--- src/rtl/fifo_drain.sv ---
// Read-side FIFO consumer: pops into a 2-entry skid buffer and drives a valid/ready stream.
// Optional drained-word counter enabled by defining FIFO_DRAIN_CNT_EN.
module fifo_drain #(
  parameter int unsigned N     = 8,
  parameter int unsigned CNT_W = 16
) (
  input  logic             clk,
  input  logic             arst,
  input  logic             fifo_empty,
  input  logic [N-1:0]     fifo_data,
  output logic             fifo_r_en,
  output logic [N-1:0]     out_data,
  output logic             out_valid,
  input  logic             out_ready,
  output logic [CNT_W-1:0] drain_cnt
);

  logic [1:0]   occ_q, occ_d;
  logic         inflight_q;
  logic [N-1:0] buf0_q, buf0_d;
  logic [N-1:0] buf1_q, buf1_d;
  logic         pop_out;
  logic [1:0]   level;
  logic [1:0]   wr_pos;

  assign out_valid = (occ_q != 2'd0);
  assign out_data  = buf0_q;
  assign pop_out   = out_valid & out_ready;

  always_comb begin
    // Entries held or owed after this cycle's pop; never exceeds 2, so no wrap.
    level     = occ_q + {1'b0, inflight_q} - {1'b0, pop_out};
    wr_pos    = occ_q - {1'b0, pop_out};
    fifo_r_en = arst & ~fifo_empty & (level < 2'd2);
    occ_d     = level;
    buf0_d    = buf0_q;
    buf1_d    = buf1_q;
    if (pop_out && (occ_q == 2'd2)) begin
      buf0_d = buf1_q;
    end
    if (inflight_q) begin
      if (wr_pos == 2'd0) begin
        buf0_d = fifo_data;
      end else begin
        buf1_d = fifo_data;
      end
    end
  end

  always_ff @(posedge clk) begin
    if (!arst) begin
      occ_q      <= 2'd0;
      inflight_q <= 1'b0;
      buf0_q     <= '0;
      buf1_q     <= '0;
    end else begin
      occ_q      <= occ_d;
      inflight_q <= fifo_r_en;
      buf0_q     <= buf0_d;
      buf1_q     <= buf1_d;
    end
  end

  occ_inv: assert property (@(posedge clk) disable iff (!arst)
    (({1'b0, occ_q} + {2'b0, inflight_q}) <= 3'd2));

`ifdef FIFO_DRAIN_CNT_EN
  logic [CNT_W-1:0] cnt_q;

  always_ff @(posedge clk) begin
    if (!arst) begin
      cnt_q <= '0;
    end else if (pop_out) begin
      cnt_q <= cnt_q + CNT_W'(1);
    end
  end

  assign drain_cnt = cnt_q;
`else
  assign drain_cnt = '0;
`endif

endmodule

--- config.mk ---
export PLATFORM = ihp-sg13g2
export DESIGN_NAME = fifo_drain
export DESIGN_NICKNAME = d
export VERILOG_FILES = /design/src/rtl/fifo_drain.sv
export SDC_FILE = /design/constraint.sdc
export NUM_CORES = 1
export LEC_CHECK = 0
export BUFFER_PORTS_ARGS = -buffer_cell sg13g2_buf_2
export CORE_MARGIN = 22
export CORE_UTILIZATION = 35
export CTS_BUF_LIST = sg13g2_buf_2 sg13g2_buf_4 sg13g2_buf_8
export DETAILED_ROUTE_END_ITERATION = 8
export SETUP_SLACK_MARGIN = 0.15
export SKIP_CTS_REPAIR_TIMING = 1
export SLEW_MARGIN = 5
export SYNTH_ARGS = -nofsm -noshare
export SYNTH_HDL_FRONTEND = slang
export SYNTH_SLANG_ARGS = --single-unit
--- constraint.sdc ---
create_clock -name clk -period 1 [get_ports clk]
set_input_delay 0.15 -clock clk [delete_from_list [all_inputs] [get_ports clk]]
set_output_delay 0.15 -clock clk [all_outputs]
set_load 0.005 [all_outputs]
==> results of run 1 <==
-- worst register-to-register path: stages (launching register included) --
cell	delay, ns
dfrbpq_2	0.20
buf_8	0.08
nand2b_1	0.06
a22oi_1	0.15
buf_1	0.12
buf_1	0.07
and3_1	0.11
-- placed cells by master, fill, tap and decap left out, drive strengths merged, types with 2 or more instances in the layout --
master | Yosys | layout
a21o | 2 | 2
a21oi | 3 | 3
a221oi | 8 | 8
a22oi | 9 | 9
and2 | 11 | 11
buf | 24 | 45
dfrbpq | 19 | 19
inv | 10 | 11
mux2 | 8 | 8
nand2 | 8 | 8
nand2b | 4 | 4
nor2 | 8 | 8
nor2b | 10 | 10
tiehi | 1 | 19
tielo | 1 | 16
-- logic make-up after synthesis --
| kind of cell | count (synthesis) |
|---|---|
| other cells | 2 |
| simple gates | 45 |
| flops | 19 |
| mux | 8 |
| buf+inv | 34 |
| compound gates | 23 |
-- power groups by stage --
stage	Combinational, mW	Clock, mW	Sequential [mW]
global placement	0.129	0	1.08
CTS	0.133	0.354	1.07
global route	0.174	0.385	1.08
floorplan	0.0945	0	1.08
finish	0.154	0.350	1.08
detailed placement	0.132	0	1.08
-- area by class of cell --
cell class,instances,area (um^2),share of cell area
Timing Repair Buffer,40,372,0.146
Sequential cell,19,934,0.368
Clock inverter,1,5.44,0.00214
Multi-Input combinational cell,76,847,0.333
Inverter,10,56.2,0.0221
Clock buffer,5,72.6,0.0286
Tie cell,35,254,0.0999
-- per-layer routing --
metal   track usage  vias up  share of wire
Metal4            0        0         0.0052
Metal5            0        -              0
Metal1            -      510              -
Metal3       0.0599       10           0.44
Metal2       0.0983      405           0.55
-- through the flow --
step           power, mW  TNS, ns  hold WS (ns)  instances
3_3_place_gp        1.21        0         0.292        170
2_1_floorplan       1.18        0         0.273        164
4_1_cts             1.56  -0.0924         0.164        176
6_report            1.58  -0.0147         0.170        186
5_1_grt             1.64  -0.0871         0.165        186
3_5_place_dp        1.22        0         0.294        170
-- flip-flops by register name, indices dropped and copies added (netlist names) --
name and count:
buf1_q 8, inflight_q 1, occ_q 2, out_data 8
-- worst min path at each step --
stage | cells after the start | endpoint | slack (ns) | startpoint
after CTS | 3 | out_data[7]$_SDFF_PN0_ | 0.16 | fifo_data[7]
final | 3 | out_data[7]$_SDFF_PN0_ | 0.17 | fifo_data[7]
after detailed placement | 2 | out_data[1]$_SDFF_PN0_ | 0.29 | out_data[1]$_SDFF_PN0_
after global placement | 2 | out_data[2]$_SDFF_PN0_ | 0.29 | out_data[2]$_SDFF_PN0_
after global routing | 3 | out_data[4]$_SDFF_PN0_ | 0.17 | fifo_data[4]
after floorplan | 2 | inflight_q$_SDFF_PN0_ | 0.27 | fifo_empty
==> metrics.md, run 1 <==
| Metric | Value |
|---|---|
| Seq/Total Area, Yosys | `0.459` |
| Critical-path top delay cell | `dfrbpq_2` |
| Die height | `120 um` |
| Synthesis warning total | `1` |
| Final core utilization | `0.467` |
| Max FO, Critical Path | `4` |
| Tightest Pin Transition | `0.162 ns` |
| Fillers | `345` |
| Synthesized area | `2030 um^2` |
| WL final | `4010 um` |
| Drt drc | `0` |
| R2R Path End | `occ_q[1]$_SDFF_PN0_` |
| PD cells | `621 nW/um^2` |
| Worst R2R Setup Slack | `0.10 ns` |
| CP Capture Point | `fifo_r_en` |
| Post-DRT Antenna Nets | `0` |
| CP endpoint kind | `output port` |
| Reg2reg start | `inflight_q$_SDFF_PN0_` |
| DR iter-0 viols | `60` |
| Die width | `120 um` |
| CTS tree | `built` |
| Skew-Pair Late Insertion Delay | `0.18 ns` |
| Post-Place Worst Slack | `0.113 ns` |
| Maximum clock frequency | `986 MHz` |
| Distinct cells, synth | `25` |
| Sequential fraction of design power | `0.681` |
| Min cycle time layout | `1.01 ns` |
| Router iterations before antenna repair | `4` |
| Max_cap viols | `0` |
| Root Buffer | `buf_4` |
| Gr usage total | `0.0383` |
| Final net count | `199` |
| Core area | `5450 um^2` |
| Global route overflow | `0` |
| Placed inst area | `2320 um^2` |
| DR vias/cell | `4.97` |
| Startpoint Class | `register` |
| Post-detail-place hpwl | `3200 um` |
| Failing checks | `negative setup slack` |
| Internal power | `1.32 mW` |
| Crit path depth | `5` |
| Setup violations, final | `1` |
| Ports | `38` |
| Status | `finished with violations` |
| CP max stage delay | `0.20 ns` |
| Comb power frac | `0.098` |
| Row cnt | `19` |
| Clk_skew | `0.00278 ns` |
| Top cells by area, synth | `dfrbpq_1 46%, mux2_1 7.2%, buf_1 6.8%, a221oi_1 5.7%, and2_1 4.9%` |
| WL Metal2 | `2210 um` |
| Routed WL per cell | `21.6 um` |
| Clock share of power | `0.221` |
| Max-fanout violation count | `0` |
| Post-synthesis area per instance | `15.5 um^2` |
| H-tree lvl count | `2` |
| Register bit total from synthesis | `19` |
| RSZ-0062 raised after global routing | `true` |
| CP Cell Sequence | `buf_8 -> nand2b_1 -> a22oi_1 -> a21oi_2 -> buf_2` |
| Synth top cells by count | `19 x buf_1, 19 x dfrbpq_1, 11 x and2_1` |
| Worst path required time | `0.85 ns` |
| Main combinational cell family by area after synthesis | `simple AND/OR/NAND/NOR gates` |
| Design area | `2540 um^2` |
| Hold crit path type | `input port to register` |
| P&R area growth vs syn | `25.4%` |
| CTS Buf Count | `5` |
| Crit path from | `inflight_q$_SDFF_PN0_` |
| Final hold vios | `0` |
| Initial antenna violation count | `0` |
| Compound-Gate Fraction of Synth Area | `0.136` |
| P_leak | `190 nW` |
| CP top delay family | `compound AO/OA/AOI/OAI gates` |
| Vias after detailed routing | `925` |
| Clock sinks | `19` |
| Pin count of the biggest net entering global routing | `9` |
| Yosys top cell area share | `0.459` |
| Peak supply drop | `4070 uV` |
| N_diodes | `0` |
| Max_slew headroom | `0.935` |
| Max clock buf depth | `2` |
| Final worst slack | `-0.0147 ns` |
| Fin. max-slew vios | `0` |
| Critical path buffers and inverters | `2` |
| Metal3 routed WL | `1770 um` |
| Final period utilization | `1.01` |
| Simple logic cell fraction of the synthesized area | `0.193` |
| Sw Share | `0.163` |
| Net Switching | `0.257 mW` |
| Gpl congestion | `0.536` |
| Clock Pin Slew Worst Setup and Hold Paths | `0.04 ns` |
| Xor/xnor share of the synthesized area | `0` |
| First-pass GRT wire length | `5950 um` |
| CP Class | `register to output port` |
| Worst Path Arrival | `0.86 ns` |
| Vias in the first global route | `989` |
| Port bufs | `21` |
| Initial Util | `0.372` |
| Layout cell share with drive strength beyond 1 | `0.242` |
| Mapped Cells | `131` |
| Area leader, netlist | `dfrbpq_1` |
| Main synth FF type | `dfrbpq_1` |
| Worst Reg2Reg Path Length in Cells | `6` |
| Metal4 routed WL | `21 um` |
| Multiplexer area fraction after synthesis | `0.0716` |
| Tap Count | `0` |
| Die area | `14400 um^2` |
Note: power is estimated with default switching activity, not from simulation.
==> run 2, diff against run 1 <==
Settings changed: PLACE_DENSITY_LB_ADDON set to 0.15.
==> metrics.md, run 2 (synthesis results as in run 1) <==
| Metric | Value |
|---|---|
| Internal power | `1.33 mW (+0.53%)` |
| Max_cap viols | `0 (unchanged)` |
| Port bufs | `21 (unchanged)` |
| Final core utilization | `0.472 (+0.00566)` |
| Clk_skew | `0.00555 ns (+0.00277 ns)` |
| Peak supply drop | `3950 uV (-2.7%)` |
| Max FO, Critical Path | `5 (+1)` |
| Post-detail-place hpwl | `3140 um (-1.7%)` |
| Worst Reg2Reg Path Length in Cells | `5 (-1)` |
| N_diodes | `0 (unchanged)` |
| Core area | `5450 um^2 (unchanged)` |
| Clock share of power | `0.224 (+0.003)` |
| Drt drc | `0 (unchanged)` |
| Gr usage total | `0.0391 (+0.000722)` |
| Gpl congestion | `0.522 (-2.7%)` |
| First-pass GRT wire length | `5930 um (-0.25%)` |
| Die area | `14400 um^2 (unchanged)` |
| Tightest Pin Transition | `0.159 ns (-0.00331 ns)` |
| Hold depth | `2 (-1)` |
| Startpoint Class | `register` |
| Initial Util | `0.372 (unchanged)` |
| Clock Pin Slew Worst Setup and Hold Paths | `0.04 ns (about the same)` |
| Root Buffer | `buf_4` |
| Die width | `120 um (unchanged)` |
| Worst Path Arrival | `0.84 ns (-0.02 ns)` |
| Sw Share | `0.166 (+0.00283)` |
| Max clock buf depth | `2 (unchanged)` |
| Final hold vios | `0 (unchanged)` |
| Clock sinks | `19 (unchanged)` |
| CTS Buf Count | `5 (unchanged)` |
| Die height | `120 um (unchanged)` |
| Setup violations, final | `0 (-1)` |
| CP endpoint kind | `output port` |
| Max_slew headroom | `0.937 (+0.00132)` |
| Vias after detailed routing | `930 (+0.54%)` |
| DR vias/cell | `5.08 (+2.2%)` |
| Commonest non-fill, non-tap cell in the layout | `buf_2` |
| Hold crit path type | `input port to register` |
| Worst path required time | `0.85 ns (about the same)` |
| Final net count | `196 (-1.5%)` |
| Router iterations before antenna repair | `4 (unchanged)` |
| Tap Count | `0 (unchanged)` |
| P_leak | `190 nW (about the same)` |
| RSZ-0062 raised after global routing | `true` |
| Maximum clock frequency | `1010 MHz (+2.4%)` |
| Initial antenna violation count | `0 (unchanged)` |
| DR iter-0 viols | `42 (-30%)` |
| Min cycle time layout | `0.991 ns (-0.0238 ns)` |
| Fin. max-slew vios | `0 (unchanged)` |
| Routed WL per cell | `21.7 um (+0.55%)` |
| Global route overflow | `0 (unchanged)` |
| Vias in the first global route | `1008 (+1.9%)` |
| Status | `completed` |
| Net Switching | `0.264 mW (+2.6%)` |
| Max-fanout violation count | `0 (unchanged)` |
| Sequential fraction of design power | `0.674 (-0.007)` |
| Skew-Pair Late Insertion Delay | `0.19 ns (about the same)` |
| WL final | `3970 um (-1.1%)` |
| Layout cell share with drive strength beyond 1 | `0.257 (+0.0149)` |
| CP Class | `register to output port` |
| Comb power frac | `0.101 (+0.003)` |
| Final period utilization | `0.991 (-0.0238)` |
| Design area | `2570 um^2 (+1.2%)` |
| Pin count of the biggest net entering global routing | `9 (unchanged)` |
| Placed inst area | `2320 um^2 (unchanged)` |
| Fillers | `339 (-1.7%)` |
| Hold slack | `0.156 ns (-0.0138 ns)` |
| Sequential cell area | `936 um^2 (+0.19%)` |
| Multi-input logic area | `846 um^2 (-0.21%)` |
| H-tree lvl count | `2 (unchanged)` |
| Ports | `38 (unchanged)` |
| P&R area growth vs syn | `26.9%` |
| Row cnt | `19 (unchanged)` |
| Most frequent cells in the layout | `21 x buf_2, 19 x tiehi, 16 x tielo, 16 x dfrbpq_1, 10 x inv_1` |
| Post-DRT Antenna Nets | `0 (unchanged)` |
| CTS tree | `built` |
| PD cells | `619 nW/um^2 (-0.34%)` |
run 2: changes by cell type in the layout (fill, tap and decap cells not counted), sizes merged:
cell | before | now
buf | 45 | 42
run 2: power by group through the flow:
stage               registers (mW)  logic (mW)  clock network (mW)
finish                        1.07       0.161               0.357
global route                  1.07       0.181               0.403
CTS                           1.07       0.133               0.369
detailed placement            1.08       0.133                   0
global placement              1.08       0.133                   0
floorplan                     1.08      0.0945                   0
run 2: metal layers:
layer   part of all wire  wire length [um]  global-route usage  up-vias
Metal1                 -                 -                   -      509
Metal2              0.51              2000              0.0946      406
Metal3              0.47              1880              0.0652       15
Metal4             0.020                79                   0        0
Metal5                 0                 0                   0        -
run 2: path summary, 6_finish.rpt:
kind                            end                    from  slack (ns)
min             occ_q[1]$_SDFF_PN0_                    arst        0.16
max                       fifo_r_en   inflight_q$_SDFF_PN0_       0.009
min reg2reg  out_data[6]$_SDFF_PN0_  out_data[6]$_SDFF_PN0_        0.30
max reg2reg     occ_q[0]$_SDFF_PN0_     occ_q[0]$_SDFF_PN0_        0.16
run 2: worst max-delay path: stages, from the launching register on:
cell and delay [ns]:
dfrbpq_2 0.19, buf_8 0.08, nand2b_1 0.08, a21o_1 0.15
a21oi_2 0.07, buf_2 0.08
run 2: cell type report:
cell class,count,area share
tie,35,0.0987
inverter,10,0.0219
sequential,19,0.364
clock buffer,5,0.0282
clock inverter,1,0.00212
multi-input combinational,76,0.329
timing repair buffer,37,0.157
run 2: metrics by stage:
| step | std cells | setup slack [ns] | total power [mW] | setup TNS, ns |
|---|---|---|---|---|
| floorplan | 164 | 0.197 | 1.18 | 0 |
| global placement | 170 | 0.152 | 1.21 | 0 |
| detailed placement | 170 | 0.134 | 1.22 | 0 |
| CTS | 176 | -0.0719 | 1.57 | -0.0719 |
| global route | 183 | -0.0562 | 1.66 | -0.0562 |
| finish | 183 | 0.00913 | 1.59 | 0 |
==> run 3, diff against run 2 <==
Settings changed: SETUP_SLACK_MARGIN 0.15 to 0.4.
==> metrics.md, run 3 (synthesis results as in run 1) <==
| Metric | Value |
|---|---|
| Status | `completed` |
| Final period utilization | `0.951 (-0.0401)` |
| Gpl congestion | `0.518 (-0.63%)` |
| First-pass GRT wire length | `6010 um (+1.3%)` |
| CP Class | `register to output port` |
| Max-fanout violation count | `0 (unchanged)` |
| Most frequent cells in the layout | `27 x buf_2, 19 x tiehi, 19 x buf_1, 16 x tielo, 13 x dfrbpq_1` |
| Layout cell share with drive strength beyond 1 | `0.237 (-0.0197)` |
| R2R Path End | `out_data[6]$_SDFF_PN0_` |
| Global route overflow | `0 (unchanged)` |
| P_leak | `188 nW (-1.3%)` |
| Reg2reg start | `occ_q[1]$_SDFF_PN0_` |
| Worst Path Arrival | `0.80 ns (-0.04 ns)` |
| Maximum clock frequency | `1050 MHz (+4.2%)` |
| DR vias/cell | `4.90 (-3.6%)` |
| Routed WL per cell | `21.0 um (-3.1%)` |
| Hold crit path type | `input port to register` |
| Pin count of the biggest net entering global routing | `9 (unchanged)` |
| Tap Count | `0 (unchanged)` |
| CP endpoint kind | `output port` |
| Drt drc | `0 (unchanged)` |
| Post-detail-place hpwl | `3170 um (+0.94%)` |
| Metal4 routed WL | `62 um (-22%)` |
| Fin. max-slew vios | `0 (unchanged)` |
| Clk_skew | `0.00323 ns (-0.00233 ns)` |
| N_diodes | `0 (unchanged)` |
| Final core utilization | `0.473 (+0.000999)` |
| Worst Reg2Reg Path Length in Cells | `5 (unchanged)` |
| Design area | `2580 um^2 (+0.21%)` |
| P&R area growth vs syn | `27.2%` |
| Router iterations before antenna repair | `4 (unchanged)` |
| Root Buffer | `buf_4` |
| WL final | `4070 um (+2.7%)` |
| Startpoint Class | `register` |
| Final hold vios | `0 (unchanged)` |
| Gr usage total | `0.0406 (+0.00152)` |
| Max_cap viols | `0 (unchanged)` |
| Hold EP | `out_data[0]$_SDFF_PN0_` |
| Clock Pin Slew Worst Setup and Hold Paths | `0.04 ns (about the same)` |
| DR iter-0 viols | `58 (+38%)` |
| Initial Util | `0.372 (unchanged)` |
| WL Metal2 | `2020 um (+0.75%)` |
| Skew-Pair Late Insertion Delay | `0.19 ns (about the same)` |
| Port bufs | `21 (unchanged)` |
| Peak supply drop | `5070 uV (+28%)` |
| Setup violations, final | `0 (unchanged)` |
| CTS tree | `built` |
| Placed inst area | `2320 um^2 (+0.16%)` |
| Commonest non-fill, non-tap cell in the layout | `buf_2` |
| Max clock buf depth | `2 (unchanged)` |
| RSZ-0062 raised after global routing | `true` |
| CTS Buf Count | `5 (unchanged)` |
| Clock sinks | `19 (unchanged)` |
| Vias after detailed routing | `950 (+2.2%)` |
| Row cnt | `19 (unchanged)` |
| H-tree lvl count | `2 (unchanged)` |
| Worst R2R Setup Slack | `0.13 ns (-0.03 ns)` |
| Max_slew headroom | `0.941 (+0.00414)` |
| Core area | `5450 um^2 (unchanged)` |
| Max FO, Critical Path | `7 (+2)` |
| Post-DRT Antenna Nets | `0 (unchanged)` |
| Worst hold start | `fifo_data[0]` |
| Max layer used | `Metal4` |
| Final net count | `205 (+4.6%)` |
| Metal3 routed WL | `1990 um (+5.7%)` |
| Min cycle time layout | `0.951 ns (-0.0401 ns)` |
| Fillers | `343 (+1.2%)` |
| PD cells | `637 nW/um^2 (+2.8%)` |
| Die width | `120 um (unchanged)` |
| Worst path required time | `0.85 ns (about the same)` |
| Die area | `14400 um^2 (unchanged)` |
| Ports | `38 (unchanged)` |
| Vias in the first global route | `990 (-1.8%)` |
| Tightest Pin Transition | `0.149 ns (-0.0104 ns)` |
| Die height | `120 um (unchanged)` |
| Hold depth | `3 (+1)` |
| Initial antenna violation count | `0 (unchanged)` |
## run 3: cell count changes in the layout (fill, tap and decap cells not counted), sizes merged
cell / delta
buf: +11
## run 3: critical path, cell delays in order, from the launching register on
cell and delay [ns]:
dfrbpq_2 0.21, nand2b_1 0.09, a21o_1 0.14, a21oi_2 0.08, buf_2 0.09
## run 3: how the worst max path moves through the flow
stage / startpoint / to / slack [ns] / depth (start not counted)
floorplan: inflight_q$_SDFF_PN0_ / out_data[0]$_SDFF_PN0_ / 0.24 / 4
global placement: inflight_q$_SDFF_PN0_ / out_data[2]$_SDFF_PN0_ / 0.14 / 4
detailed placement: inflight_q$_SDFF_PN0_ / out_data[2]$_SDFF_PN0_ / 0.14 / 4
CTS: occ_q[1]$_SDFF_PN0_ / fifo_r_en / -0.01 / 4
global route: inflight_q$_SDFF_PN0_ / fifo_r_en / -0.008 / 4
finish: inflight_q$_SDFF_PN0_ / fifo_r_en / 0.05 / 4
## run 3: power breakdown
part	internal (mW)	total [mW]	switching, mW
Combinational	0.0717	0.156	0.0844
Clock	0.225	0.411	0.186
Sequential	1.07	1.07	0.00938
Total	1.36	1.64	0.279
## run 3: final cells by class
type | instances | area [um^2] | area share
Inverter | 10 | 56.2 | 0.0218
Clock buffer | 7 | 90.7 | 0.0352
Sequential cell | 19 | 942 | 0.365
Clock inverter | 1 | 5.44 | 0.00211
Timing Repair Buffer | 46 | 403 | 0.156
Tie cell | 35 | 254 | 0.0985
Multi-Input combinational cell | 76 | 827 | 0.321
## run 3: per-stage QoR
stage               setup WS (ns)  setup TNS [ns]  total power [mW]  hold WS (ns)  cells
floorplan                   0.236               0              1.18         0.273    164
global placement            0.143               0              1.22         0.290    170
detailed placement          0.144               0              1.22         0.294    170
CTS                       -0.0121         -0.0121              1.63         0.143    178
global route             -0.00752        -0.00752              1.71         0.163    194
finish                     0.0493               0              1.64         0.163    194
## run 3: metal layers
metal	vias to the layer above	track usage
Metal5	-	0
Metal4	0	0
Metal2	410	0.0993
Metal3	12	0.0670
Metal1	528	-
